`src/rtl/nq_pkg.sv`:
```
// Shared definitions for the nqcpu front end: fetch FSM states and default PC increment.
package nq_pkg;

  typedef enum logic [1:0] {
    ST_FETCH   = 2'd0,
    ST_WAIT    = 2'd1,
    ST_DISCARD = 2'd2
  } fetch_state_e;

  localparam int unsigned NQ_PC_STEP = 2;

endpackage

```
`src/rtl/nq_prefetch_if.sv`:
```
// Memory-bus and decode-side signals of the prefetch unit, grouped for port binding.
interface nq_prefetch_if #(
  parameter int ADDR_W = 16,
  parameter int DATA_W = 16,
  parameter int DEPTH  = 4
) ();
  localparam int LVL_W = $clog2(DEPTH + 1);

  // Handshakes: a memory beat is a cycle with mem_re_o=1 and mem_wait_i=0;
  // mem_addr_o and mem_re_o hold while mem_wait_i=1. Decode takes the head
  // when instr_valid_o & instr_ready_i on a rising edge; valid never depends on ready.
  logic              mem_grant_i;
  logic              mem_wait_i;
  logic [ADDR_W-1:0] mem_addr_o;
  logic              mem_re_o;
  logic [DATA_W-1:0] mem_data_i;
  logic              redirect_i;
  logic [ADDR_W-1:0] redirect_pc_i;
  logic              instr_valid_o;
  logic [DATA_W-1:0] instr_o;
  logic [ADDR_W-1:0] instr_pc_o;
  logic              instr_ready_i;
  logic [LVL_W-1:0]  level_o;

  modport master (
    input  mem_grant_i, mem_wait_i, mem_data_i, redirect_i, redirect_pc_i, instr_ready_i,
    output mem_addr_o, mem_re_o, instr_valid_o, instr_o, instr_pc_o, level_o
  );

  modport slave (
    output mem_grant_i, mem_wait_i, mem_data_i, redirect_i, redirect_pc_i, instr_ready_i,
    input  mem_addr_o, mem_re_o, instr_valid_o, instr_o, instr_pc_o, level_o
  );

endinterface

```
`src/rtl/nq_sync_fifo.sv`:
```
// Synchronous FIFO with occupancy count and single-cycle flush; DEPTH must be a power of two.
module nq_sync_fifo #(
  parameter int W     = 32,
  parameter int DEPTH = 4
) (
  input  logic                         clk,
  input  logic                         rst_n,
  input  logic                         flush,
  input  logic                         push,
  input  logic [W-1:0]                 wdata,
  input  logic                         pop,
  output logic [W-1:0]                 rdata,
  output logic [$clog2(DEPTH+1)-1:0]   count,
  output logic                         full,
  output logic                         empty
);
  localparam int PTR_W = $clog2(DEPTH);
  localparam int CNT_W = $clog2(DEPTH + 1);

  logic [W-1:0]     mem [DEPTH];
  logic [PTR_W-1:0] wr_ptr, rd_ptr;
  logic             do_push, do_pop;

  assign empty   = (count == '0);
  assign full    = (count == CNT_W'(DEPTH));
  assign do_pop  = pop & ~empty;
  // A push into a full queue is accepted only when the head leaves in the same cycle.
  assign do_push = push & (~full | do_pop);
  assign rdata   = mem[rd_ptr];

  always_ff @(posedge clk or negedge rst_n) begin
    if (!rst_n) begin
      wr_ptr <= '0;
      rd_ptr <= '0;
      count  <= '0;
    end else if (flush) begin
      wr_ptr <= '0;
      rd_ptr <= '0;
      count  <= '0;
    end else begin
      if (do_push) wr_ptr <= wr_ptr + 1'b1;
      if (do_pop)  rd_ptr <= rd_ptr + 1'b1;
      if (do_push && !do_pop)      count <= count + 1'b1;
      else if (!do_push && do_pop) count <= count - 1'b1;
    end
  end

  always_ff @(posedge clk) begin
    if (do_push && !flush) mem[wr_ptr] <= wdata;
  end

endmodule

```
`src/rtl/nq_prefetch.sv`:
```
// Instruction prefetch unit: sequential bus reads into a PC-tagged queue, with redirect and in-flight discard.
module nq_prefetch
  import nq_pkg::*;
#(
  parameter int              ADDR_W   = 16,
  parameter int              DATA_W   = 16,
  parameter int              DEPTH    = 4,
  parameter int unsigned     PC_STEP  = NQ_PC_STEP,
  parameter logic [ADDR_W-1:0] RESET_PC = '0
) (
  input  logic          clk,
  input  logic          rst_n,
  nq_prefetch_if.master bus,
  output fetch_state_e  dbg_state
);
  localparam int LVL_W = $clog2(DEPTH + 1);

  fetch_state_e      state;
  logic [ADDR_W-1:0] fetch_pc, req_addr, push_pc;
  logic [LVL_W-1:0]  level;
  logic              full, empty;
  logic              re_int, push, pop;
  logic [DATA_W+ADDR_W-1:0] rdata;

  always_comb begin
    re_int  = 1'b0;
    bus.mem_addr_o = fetch_pc;
    push_pc = fetch_pc;
    push    = 1'b0;
    case (state)
      ST_FETCH: begin
        re_int = bus.mem_grant_i & ~full & ~bus.redirect_i;
        push   = re_int & ~bus.mem_wait_i;
      end
      ST_WAIT: begin
        re_int         = 1'b1;
        bus.mem_addr_o = req_addr;
        push_pc        = req_addr;
        push           = ~bus.mem_wait_i & ~bus.redirect_i;
      end
      ST_DISCARD: begin
        re_int         = 1'b1;
        bus.mem_addr_o = req_addr;
      end
      default: ;
    endcase
  end

  // Gating with rst_n drops the request the moment reset asserts, even mid-read.
  assign bus.mem_re_o = rst_n & re_int;
  assign pop          = ~empty & bus.instr_ready_i & ~bus.redirect_i;

  always_ff @(posedge clk or negedge rst_n) begin
    if (!rst_n) begin
      state    <= ST_FETCH;
      fetch_pc <= RESET_PC;
      req_addr <= RESET_PC;
    end else begin
      case (state)
        ST_FETCH: begin
          if (re_int) begin
            req_addr <= fetch_pc;
            if (bus.mem_wait_i) state <= ST_WAIT;
          end
        end
        ST_WAIT: begin
          // A redirect while still waiting must let the stale beat complete unseen.
          if (bus.redirect_i)       state <= bus.mem_wait_i ? ST_DISCARD : ST_FETCH;
          else if (!bus.mem_wait_i) state <= ST_FETCH;
        end
        ST_DISCARD: begin
          if (!bus.mem_wait_i) state <= ST_FETCH;
        end
        default: state <= ST_FETCH;
      endcase
      if (bus.redirect_i)  fetch_pc <= bus.redirect_pc_i;
      else if (push)       fetch_pc <= fetch_pc + ADDR_W'(PC_STEP);
    end
  end

  nq_sync_fifo #(
    .W     (DATA_W + ADDR_W),
    .DEPTH (DEPTH)
  ) u_fifo (
    .clk   (clk),
    .rst_n (rst_n),
    .flush (bus.redirect_i),
    .push  (push),
    .wdata ({bus.mem_data_i, push_pc}),
    .pop   (pop),
    .rdata (rdata),
    .count (level),
    .full  (full),
    .empty (empty)
  );

  assign bus.instr_valid_o = ~empty;
  assign bus.instr_o       = rdata[ADDR_W +: DATA_W];
  assign bus.instr_pc_o    = rdata[ADDR_W-1:0];
  assign bus.level_o       = level;
  assign dbg_state         = state;

endmodule

```
`src/flat_wrapper.sv`:
```
// flat-port wrapper written by rule: the top's interface ports become plain ports
module nq_prefetch_flat import nq_pkg::*;
#(
  parameter int              ADDR_W   = 16,
  parameter int              DATA_W   = 16,
  parameter int              DEPTH    = 4,
  parameter int unsigned     PC_STEP  = NQ_PC_STEP,
  parameter logic [ADDR_W-1:0] RESET_PC = '0
)
  (clk, rst_n, dbg_state, bus_mem_grant_i, bus_mem_wait_i, bus_mem_data_i, bus_redirect_i, bus_redirect_pc_i, bus_instr_ready_i, bus_mem_addr_o, bus_mem_re_o, bus_instr_valid_o, bus_instr_o, bus_instr_pc_o, bus_level_o);
  nq_prefetch_if #(.ADDR_W(ADDR_W), .DATA_W(DATA_W), .DEPTH(DEPTH)) bus_i ();
  input  logic clk;
  input  logic rst_n;
  output fetch_state_e dbg_state;
  input wire logic [$bits(bus_i.mem_grant_i)-1:0] bus_mem_grant_i;
  input wire logic [$bits(bus_i.mem_wait_i)-1:0] bus_mem_wait_i;
  input wire logic [$bits(bus_i.mem_data_i)-1:0] bus_mem_data_i;
  input wire logic [$bits(bus_i.redirect_i)-1:0] bus_redirect_i;
  input wire logic [$bits(bus_i.redirect_pc_i)-1:0] bus_redirect_pc_i;
  input wire logic [$bits(bus_i.instr_ready_i)-1:0] bus_instr_ready_i;
  output wire logic [$bits(bus_i.mem_addr_o)-1:0] bus_mem_addr_o;
  output wire logic [$bits(bus_i.mem_re_o)-1:0] bus_mem_re_o;
  output wire logic [$bits(bus_i.instr_valid_o)-1:0] bus_instr_valid_o;
  output wire logic [$bits(bus_i.instr_o)-1:0] bus_instr_o;
  output wire logic [$bits(bus_i.instr_pc_o)-1:0] bus_instr_pc_o;
  output wire logic [$bits(bus_i.level_o)-1:0] bus_level_o;
  assign bus_i.mem_grant_i = bus_mem_grant_i;
  assign bus_i.mem_wait_i = bus_mem_wait_i;
  assign bus_i.mem_data_i = bus_mem_data_i;
  assign bus_i.redirect_i = bus_redirect_i;
  assign bus_i.redirect_pc_i = bus_redirect_pc_i;
  assign bus_i.instr_ready_i = bus_instr_ready_i;
  assign bus_mem_addr_o = bus_i.mem_addr_o;
  assign bus_mem_re_o = bus_i.mem_re_o;
  assign bus_instr_valid_o = bus_i.instr_valid_o;
  assign bus_instr_o = bus_i.instr_o;
  assign bus_instr_pc_o = bus_i.instr_pc_o;
  assign bus_level_o = bus_i.level_o;
  nq_prefetch #(.ADDR_W(ADDR_W), .DATA_W(DATA_W), .DEPTH(DEPTH), .PC_STEP(PC_STEP), .RESET_PC(RESET_PC)) u_core (.clk(clk), .rst_n(rst_n), .bus(bus_i), .dbg_state(dbg_state));
endmodule
```
`config.mk`:
```
export PLATFORM = ihp-sg13g2
export DESIGN_NAME = nq_prefetch_flat
export DESIGN_NICKNAME = d
export VERILOG_FILES = /design/src/rtl/nq_pkg.sv /design/src/rtl/nq_prefetch_if.sv /design/src/rtl/nq_sync_fifo.sv /design/src/rtl/nq_prefetch.sv /design/src/flat_wrapper.sv
export SDC_FILE = /design/constraint.sdc
export NUM_CORES = 1
export LEC_CHECK = 0
export BUFFER_PORTS_ARGS = -buffer_cell sg13g2_buf_2
export CORE_ASPECT_RATIO = 0.9
export CORE_MARGIN = 35
export CORE_UTILIZATION = 53
export CTS_CLUSTER_SIZE = 6
export DETAILED_ROUTE_END_ITERATION = 7
export PLACE_DENSITY_LB_ADDON = 0.25
export SYNTH_ARGS = -nofsm -noshare
export SYNTH_HDL_FRONTEND = slang
export SYNTH_HIERARCHICAL = 1
export SYNTH_SLANG_ARGS = --single-unit
```
`constraint.sdc`:
```
create_clock -name clk -period 2 [get_ports clk]
set_input_delay 0.3 -clock clk [delete_from_list [all_inputs] [get_ports clk]]
set_output_delay 0.3 -clock clk [all_outputs]
set_load 0.03 [all_outputs]
```
==> out/metrics.yaml, run 1 <==
floorplanning:
  io_pins: 93
  rows: 40
  core_um2: 26400
  dieHeight_um: 228
  fp.dieArea_um2: 55800
  start_util_pct: 55.4
  dieWidth_um: 245
  tap_cells: 0
drt:
  routedWlPerCell_um: 31.9
  drtIter0Drc: 211
  dr_wl_metal3_um: 12600
  viasPerCell: 5.85
  vias: 5041
  route.metal4.wl_um: 185
  drtPass1Iterations: 4
  wl_metal2_um: 14700
  ant_nets: 0
  drt-total-wl_um: 27400
  drcViolationCount: 0
global_route:
  overflow: 0
  antenna_found_initial: 0
  grt_pass1_vias: 5616
  grt_usage_pct: 6.51
  grt_pass1_wl_um: 41600
  grt_max_degree: 17
synthesis:
  yosysUniqueCellTypes: 37
  ys_ff_latch: 169
  yosys.area_share.simple_pct: 5.40
  synth_comb_area_leader: "multiplexers"
  synthMuxAreaShare_pct: 30.1
  yosysWarnings: 5
  synth_xor_area_share_pct: 1.39
  ys.flop_type: "dfrbpq_1"
  synth_compound_area_share_pct: 2.28
  syn_area_per_cell_um2: 26.1
  syn_area_um2: 14600
  ys_seq_area_share_pct: 56.6
  synthCells: 561
finish:
  syn2layout_area_growth_pct: 22.3
  fin_nets: 892
  drive_gt1_share_pct: 19.5
  n_antenna_cell: 0
  final_util_pct: 67.7
cts:
  path_clk_slew_ns: 0.03
  cts_tree: "built"
  root_buffer: "buf_8"
  cts_buffers: 49
  clkLatencyLatePin_ns: 0.37
  hold_buffers: 0
  ctsResizeCount: 0
  htreeDepth: 5
  clk_path_buf_depth: 3
  clock_sinks: 169
  cts_setup_buffers: 0
pwr:
  leakagePower_nw: 666
  power.density_nw_per_um2: 564
  vdd.ir_drop.worst_v: 0.00417
sta:
  skew_ns: 0.00918
  final-hold-violation-count: 0
  worst_slew_pin_slew_ns: 0.386
  grt_setup_unrepaired: "no"
  setup_ws_ns: 0.115
  slew_headroom_pct: 84.6
  fmax_ghz: 0.531
  period_needed_ns: 1.88
  drv_fanout: 1
  min_period_over_period_pct: 94.2
  finalSetupViolations: 0
  tns_ns: 0
  drv_slew: 0
placement:
  portBuffers: 92
  finalWeightedCongestion: 0.531
  dp_hpwl_um: 21000
  dpl_worst_slack_ns: 0.207
outcome:
  violations: "max-fanout violations"
  outcome: "finished with violations"
run:
  cap_violations: 0
worst_setup_path:
  reg2regPathDepth: 9
  cp.required_ns: 1.70
  worst_setup_path_end_kind: "output pin"
  arrival_ns: 1.58
  cp-start-kind: "register"
  crit_type: "reg -> out"
  crit_fanout: 8
min_path:
  min_path_cells: 3
  hold_class: "in -> reg"
## kinds of logic after synthesis
| logic type | after synthesis |
|---|---|
| multiplexers | 207 |
| AO/OA/AOI/OAI | 34 |
| XOR/XNOR | 14 |
| flip-flops | 169 |
| buffers and inverters | 52 |
| other | 1 |
| AND/OR/NAND/NOR | 84 |
## critical path, cell delays in order, from the launching register on
cell      delay (ns)
dfrbpq_1        0.36
buf_1           0.39
mux4_1          0.33
buf_2           0.13
## layer usage
layer	vias to the layer above	GRT usage, %	part of all wire [%]
Metal1	2677	-	-
Metal4	0	0.0694	0.67
Metal5	-	0	0
Metal3	40	10.9	46
Metal2	2324	15.6	53
## registers in the layout, indices dropped and copies added (netlist names)
name / count
u_core/u_fifo/rd_ptr: 2
u_core/u_fifo/count: 3
u_core/req_addr: 16
u_core/u_fifo/mem: 128
u_core/u_fifo/wr_ptr: 2
u_core/dbg_state: 2
u_core/fetch_pc: 16
## cell type report
| class | instances | area, um^2 |
|---|---|---|
| inverter | 13 | 76.2 |
| sequential | 169 | 8280 |
| clock inverter | 9 | 49.0 |
| fill | 1154 | 8530 |
| tie | 128 | 929 |
| multi-input combinational | 339 | 5730 |
| timing repair buffer | 154 | 1320 |
| clock buffer | 49 | 1500 |
## through the flow
step / instances / hold WS [ns] / cell area, um^2 / total power [mW]
2_1_floorplan: 688 / 0.299 / 15500 / 6.19
3_5_place_dp: 803 / 0.310 / 16300 / 6.64
3_3_place_gp: 803 / 0.308 / 16300 / 6.60
5_1_grt: 861 / 0.0790 / 17900 / 10.4
6_report: 861 / 0.0969 / 17900 / 10.1
4_1_cts: 861 / 0.0737 / 17900 / 10.1
## final timing paths
| path | start | end | slack, ns |
|---|---|---|---|
| max | u_core/u_fifo/rd_ptr[0] | bus_instr_o[8] | 0.12 |
| min | bus_redirect_pc_i[8] | u_core/fetch_pc[8] | 0.1 |
| max reg2reg | u_core/u_fifo/count[0] | u_core/u_fifo/mem[2][30] | 0.22 |
| min reg2reg | u_core/u_fifo/mem[1][13] | u_core/u_fifo/mem[1][13] | 0.31 |
| max in group asynchronous | rst_n | u_core/req_addr[14] | 1.21 |
| min in group asynchronous | rst_n | u_core/dbg_state[1] | 0.16 |
## report_power, final
group          switching [mW]  total (mW)  internal (mW)
Sequential              0.197        5.38           5.19
Clock                    1.11        3.50           2.39
Combinational           0.604        1.20          0.596
## synthesized netlist by cell type, drive strengths merged (7+ instances only)
library cell	count	area share, %
nor2b	7	0.43
nand3	8	0.50
xor2	9	0.89
o21ai	23	1.4
mux4	32	8.3
buf	39	3.6
nand2	24	1.2
inv	13	0.52
nor2	14	0.69
dfrbpq	169	57
mux2	175	22
## placed cells by master, fill, tap and decap left out, types with 16 or more instances in the layout
cell type / count
mux2_1: 170
dfrbpq_1: 169
buf_1: 51
tiehi: 128
buf_2: 100
o21ai_1: 23
mux4_1: 32
inv_1: 21
buf_8: 33
nand2_1: 24
buf_16: 16
(Power assumes the default switching activity.)
==> inputs of run 2 (changes only) <==
Settings changed: RECOVER_POWER set to 100.
==> out/metrics.yaml, run 2 (same netlist as run 1, synthesis figures left out) <==
pwr:
  vdd.ir_drop.worst_v: 0.00419  # was 0.00417 V
  p_total_mw: 10.0  # was 10.1 mW
  power.density_nw_per_um2: 564  # about the same
  leakagePower_nw: 665  # was 666 nW
finish:
  n_antenna_cell: 0  # unchanged
  fill_cells: 1174  # was 1,154
  multi_input_area_um2: 5710  # was 5730 um^2
  final_util_pct: 67.3  # was 67.7%
  fin_nets: 892  # unchanged
  drive_gt1_share_pct: 13.5  # was 19.5%
  top_register: "u_core/u_fifo/mem"  # unchanged
  largest_reg_flops: 128  # unchanged
  regArea_um2: 8280  # unchanged
  top_regs: "u_core/u_fifo/mem (128), u_core/fetch_pc (16), u_core/req_addr (16)"  # unchanged
  final_cell_mix: "mux2_1, dfrbpq_1, tiehi"  # unchanged
  final_common_cell: "mux2_1"  # unchanged
  postLayoutCellArea_um2: 17800  # was 17,900 um^2
  syn2layout_area_growth_pct: 21.5  # was 22.3%
run:
  cap_violations: 0  # unchanged
worst_setup_path:
  worst_setup_path_end_kind: "output pin"  # unchanged
  crit_fanout: 8  # unchanged
  cp.required_ns: 1.70  # about the same
  crit_type: "reg -> out"  # unchanged
  arrival_ns: 1.57  # was 1.58 ns
  cp-start-kind: "register"  # unchanged
sta:
  period_needed_ns: 1.87  # was 1.88 ns
  finalSetupViolations: 0  # unchanged
  final-hold-violation-count: 0  # unchanged
  drv_fanout: 1  # unchanged
  slew_headroom_pct: 84.9  # was 84.6%
  min_period_over_period_pct: 93.5  # was 94.2%
  skew_ns: 0.00652  # was 0.00918 ns
  fmax_ghz: 0.535  # was 0.531 GHz
  tns_ns: 0  # unchanged
  worst_slew_pin_slew_ns: 0.378  # was 0.386 ns
  drv_slew: 0  # unchanged
  grt_setup_unrepaired: "no"  # unchanged
placement:
  place_area_um2: 16300  # unchanged
  dp_hpwl_um: 21000  # unchanged
  finalWeightedCongestion: 0.531  # unchanged
  portBuffers: 92  # unchanged
cts:
  path_clk_slew_ns: 0.03  # about the same
  cts_tree: "built"  # unchanged
  cts_buffers: 49  # unchanged
  clock_sinks: 169  # unchanged
  htreeDepth: 5  # unchanged
  clkLatencyLatePin_ns: 0.37  # about the same
  cts_setup_buffers: 0  # unchanged
  root_buffer: "buf_8"  # unchanged
  clk_path_buf_depth: 3  # unchanged
floorplanning:
  start_util_pct: 55.4  # unchanged
  core_um2: 26400  # unchanged
  io_pins: 93  # unchanged
  dieHeight_um: 228  # unchanged
  fp.dieArea_um2: 55800  # unchanged
  dieWidth_um: 245  # unchanged
  tap_cells: 0  # unchanged
  rows: 40  # unchanged
drt:
  viasPerCell: 5.85  # about the same
  vias: 5034  # was 5,041
  drcViolationCount: 0  # unchanged
  routedWlPerCell_um: 31.7  # was 31.9 um
  drtPass1Iterations: 4  # unchanged
  ant_nets: 0  # unchanged
  drt-total-wl_um: 27300  # was 27,400 um
  drtIter0Drc: 214  # was 211
global_route:
  grt_pass1_wl_um: 41600  # unchanged
  grt_pass1_vias: 5616  # unchanged
  grtUsagemetal4_pct: 0.0694  # unchanged
  top_usage_layer: "Metal2"  # unchanged
  metal2_usage_pct: 15.6  # unchanged
  overflow: 0  # unchanged
  use_metal3_pct: 10.9  # unchanged
  grt_usage_pct: 6.51  # unchanged
  grt_max_degree: 17  # unchanged
  antenna_found_initial: 0  # unchanged
min_path:
  hold_class: "in -> reg"  # unchanged
outcome:
  violations: "max-fanout violations"  # unchanged
  outcome: "finished with violations"  # unchanged
[run 2: cell types whose count changed in the layout (fill, tap and decap cells not counted)]
cell      before  now
buf_1         51  100
buf_2        100   54
buf_4          3    0
nand2b_1       3    4
nand2b_2       1    0
nor4_1         2    3
nor4_2         4    3
or4_1          0    1
or4_2          1    0
[run 2: worst paths after layout]
| kind | from | endpoint | slack [ns] | cells past startpoint |
|---|---|---|---|---|
| setup / recovery | u_core/u_fifo/rd_ptr[0] | bus_instr_o[9] | 0.13 | 3 |
| hold / removal | bus_redirect_pc_i[8] | u_core/fetch_pc[8] | 0.1 | 3 |
| setup reg to reg | u_core/u_fifo/count[0] | u_core/u_fifo/mem[0][1] | 0.17 | 10 |
| hold reg to reg | u_core/u_fifo/mem[3][1] | u_core/u_fifo/mem[3][1] | 0.31 | 1 |
| max in group asynchronous | rst_n | u_core/req_addr[14] | 1.06 | 4 |
| min in group asynchronous | rst_n | u_core/fetch_pc[1] | 0.23 | 1 |
[run 2: routing by layer]
layer	vias up	wire, um
Metal5	-	8
Metal3	38	12500
Metal2	2312	14600
Metal1	2682	-
Metal4	2	196
[run 2: what timing repair did]
| item | 4_1_cts | 5_1_grt |
|---|---|---|
| hold buffers | 0 | 0 |
| resized for setup | 0 | 1 |
| endpoints found under the hold margin | 0 | 0 |
| setup endpoints to repair | 0 | 5 |
[run 2: final cells by class]
class	instances	share of cell area, %
Sequential cell	169	46.6
Multi-Input combinational cell	339	32.2
Clock buffer	49	8.47
Timing Repair Buffer	154	6.84
Tie cell	128	5.23
Inverter	13	0.429
Clock inverter	9	0.276
[run 2: critical path, cell delays in order, from the launching register on]
cell	delay [ns]
dfrbpq_1	0.35
buf_1	0.38
mux4_1	0.33
buf_2	0.13
[run 2: stage by stage]
step / hold WS (ns) / setup slack [ns] / std cells
3_3_place_gp: 0.308 / 0.255 / 803
5_1_grt: 0.0790 / 0.0240 / 861
3_5_place_dp: 0.310 / 0.207 / 803
4_1_cts: 0.0737 / 0.0281 / 861
6_report: 0.0972 / 0.130 / 861
2_1_floorplan: 0.299 / 0.0918 / 688
[run 2: where the power goes]
group          switching (mW)  internal (mW)  total [mW]
Combinational           0.599          0.553        1.15
Sequential              0.196           5.19        5.38
Clock                    1.11           2.39        3.49
==> inputs of run 3 (changes only) <==
Settings changed: BUFFER_PORTS_ARGS -buffer_cell sg13g2_buf_2 to not set, CORE_UTILIZATION 53 to 56, DONT_BUFFER_PORTS set to 1.
==> out/metrics.yaml, run 3 (same netlist as run 1, synthesis figures left out) <==
cts:
  htreeDepth: 5  # unchanged
  cts_buffers: 49  # unchanged
  root_buffer: "buf_8"  # unchanged
  path_clk_slew_ns: 0.03  # about the same
  clk_path_buf_depth: 3  # unchanged
  cts_tree: "built"  # unchanged
  clkLatencyLatePin_ns: 0.38  # was 0.37 ns
  clock_sinks: 169  # unchanged
pwr:
  vdd.ir_drop.worst_v: 0.00415  # was 0.00419 V
  power.density_nw_per_um2: 581  # was 564 nW/um^2
  leakagePower_nw: 637  # was 665 nW
global_route:
  grt_pass1_vias: 5217  # was 5,616
  overflow: 0  # unchanged
  antenna_found_initial: 0  # unchanged
  grt_usage_pct: 6.41  # was 6.51%
  grt_max_degree: 43  # was 17
  grt_pass1_wl_um: 39000  # was 41,600 um
sta:
  tns_ns: 0  # unchanged
  final-hold-violation-count: 0  # unchanged
  worst_slew_pin_slew_ns: 0.424  # was 0.378 ns
  drv_fanout: 1  # unchanged
  timing.hold.ws_ns: 0.0141  # was 0.0972 ns
  min_period_over_period_pct: 93.9  # was 93.5%
  fmax_ghz: 0.533  # was 0.535 GHz
  slew_headroom_pct: 83.1  # was 84.9%
  drv_slew: 0  # unchanged
  skew_ns: 0.00805  # was 0.00652 ns
  grt_setup_unrepaired: "no"  # unchanged
  finalSetupViolations: 0  # unchanged
  period_needed_ns: 1.88  # was 1.87 ns
run:
  cap_violations: 0  # unchanged
finish:
  fill_cells: 1046  # was 1,174
  fin_cells: 759  # was 861
  postLayoutCellArea_um2: 16900  # was 17,800 um^2
  n_antenna_cell: 0  # unchanged
  largest_reg_flops: 128  # unchanged
  multi_input_area_um2: 5700  # was 5710 um^2
  fin_nets: 790  # was 892
  drive_gt1_share_pct: 9.09  # was 13.5%
  final_common_cell: "mux2_1"  # unchanged
  top_regs: "u_core/u_fifo/mem (128), u_core/fetch_pc (16), u_core/req_addr (16)"  # unchanged
  top_register: "u_core/u_fifo/mem"  # unchanged
  syn2layout_area_growth_pct: 15.9  # was 21.5%
  regArea_um2: 8280  # unchanged
  final_cell_mix: "mux2_1, dfrbpq_1, tiehi"  # unchanged
placement:
  portBuffers: 0  # was 92
  finalWeightedCongestion: 0.526  # was 0.531
  dp_hpwl_um: 19900  # was 21,000 um
  place_area_um2: 15400  # was 16,300 um^2
  dpl.cell_count: 700  # was 803
worst_setup_path:
  slowest_delay_ns: 0.45  # was 0.38 ns
  crit_type: "reg -> out"  # unchanged
  worst_setup_path_end_kind: "output pin"  # unchanged
  crit_fanout: 8  # unchanged
  path_cells: "buf_1, mux4_1"  # was buf_1, mux4_1, buf_2
  cp.required_ns: 1.70  # about the same
  cp-start-kind: "register"  # unchanged
  arrival_ns: 1.58  # was 1.57 ns
  crit_path_top_delay_cell: "mux4_1"  # was buf_1
drt:
  dr_wl_metal3_um: 12200  # was 12,500 um
  drtPass1Iterations: 5  # was 4
  vias: 4626  # was 5,034
  drtIter0Drc: 220  # was 214
  topRoutingLayerUsed: "Metal4"  # was Metal5
  ant_nets: 0  # unchanged
  routedWlPerCell_um: 34.3  # was 31.7 um
  viasPerCell: 6.09  # was 5.85
  drcViolationCount: 0  # unchanged
  drt-total-wl_um: 26000  # was 27,300 um
  wl_metal2_um: 13700  # was 14,600 um
  route.metal4.wl_um: 162  # was 196 um
floorplanning:
  start_util_pct: 58.4  # was 55.4%
  io_pins: 93  # unchanged
  rows: 39  # was 40
  fp.dieArea_um2: 53700  # was 55,800 um^2
  dieHeight_um: 223  # was 228 um
  tap_cells: 0  # unchanged
  dieWidth_um: 240  # was 245 um
  core_um2: 25000  # was 26,400 um^2
outcome:
  violations: "max-fanout violations"  # unchanged
  outcome: "finished with violations"  # unchanged
min_path:
  hold_class: "in -> reg"  # unchanged
-- run 3: cell count changes in the layout (fill, tap and decap cells not counted), sizes merged --
| cell | delta |
|---|---|
| buf | -103 |
| dlygate4sd3 | +1 |
-- run 3: final cells by class --
cell class | count | share of cell area [%]
tie cells | 128 | 5.48
inverters | 13 | 0.450
repair buffers | 52 | 2.39
clock buffers | 49 | 8.88
multi-input cells | 339 | 33.7
clock inverters | 9 | 0.289
flip-flops and latches | 169 | 48.9
-- run 3: critical path: cells and delay by family, from the launching register on --
| kind | cells | cell delay, ns |
|---|---|---|
| DFF | 1 | 0.37 |
| buffers and inverters | 1 | 0.38 |
| muxes | 1 | 0.45 |
-- run 3: path summary, 6_finish.rpt --
check	to	slack [ns]	cells past startpoint	start
worst max-delay path	bus_instr_pc_o[1]	0.12	2	u_core/u_fifo/rd_ptr[0]
worst min-delay path	u_core/fetch_pc[10]	0.01	1	bus_redirect_i
worst max register to register	u_core/u_fifo/mem[0][8]	0.19	10	u_core/u_fifo/count[0]
worst min register to register	u_core/u_fifo/mem[3][31]	0.31	1	u_core/u_fifo/mem[3][31]
max in group asynchronous	u_core/req_addr[9]	1.93	0	rst_n
min in group asynchronous	u_core/fetch_pc[2]	0.03	0	rst_n
-- run 3: per-stage QoR --
| stage | setup slack [ns] | total power, mW | utilization [%] |
|---|---|---|---|
| final | 0.122 | 9.84 | 67.7 |
| after global routing | 0.0219 | 10.1 | 67.7 |
| after CTS | 0.0171 | 9.91 | 67.8 |
| after detailed placement | 0.246 | 6.42 | 61.6 |
| after global placement | 0.283 | 6.39 | 61.6 |
| after floorplan | 0.0918 | 6.19 | - |
-- run 3: what timing repair did --
| item | 4_1_cts | 5_1_grt |
|---|---|---|
| hold buffers | 1 | 0 |
| setup buffers | 0 | 0 |
| cloned | 0 | 0 |
| gates resized for setup | 2 | 1 |
| endpoints found under the hold margin | 7 | 0 |
| endpoints found under the setup margin | 11 | 12 |
-- run 3: power by group --
| part | switching [mW] | internal, mW | total (mW) |
|---|---|---|---|
| logic | 0.534 | 0.449 | 0.984 |
| registers | 0.197 | 5.19 | 5.38 |
| clock network | 1.09 | 2.38 | 3.47 |
-- run 3: layer usage --
metal / GRT usage, % / vias up
Metal4: 0 / 0
Metal2: 14.9 / 2125
Metal3: 11.1 / 32
Metal5: 0 / -
Metal1: - / 2469
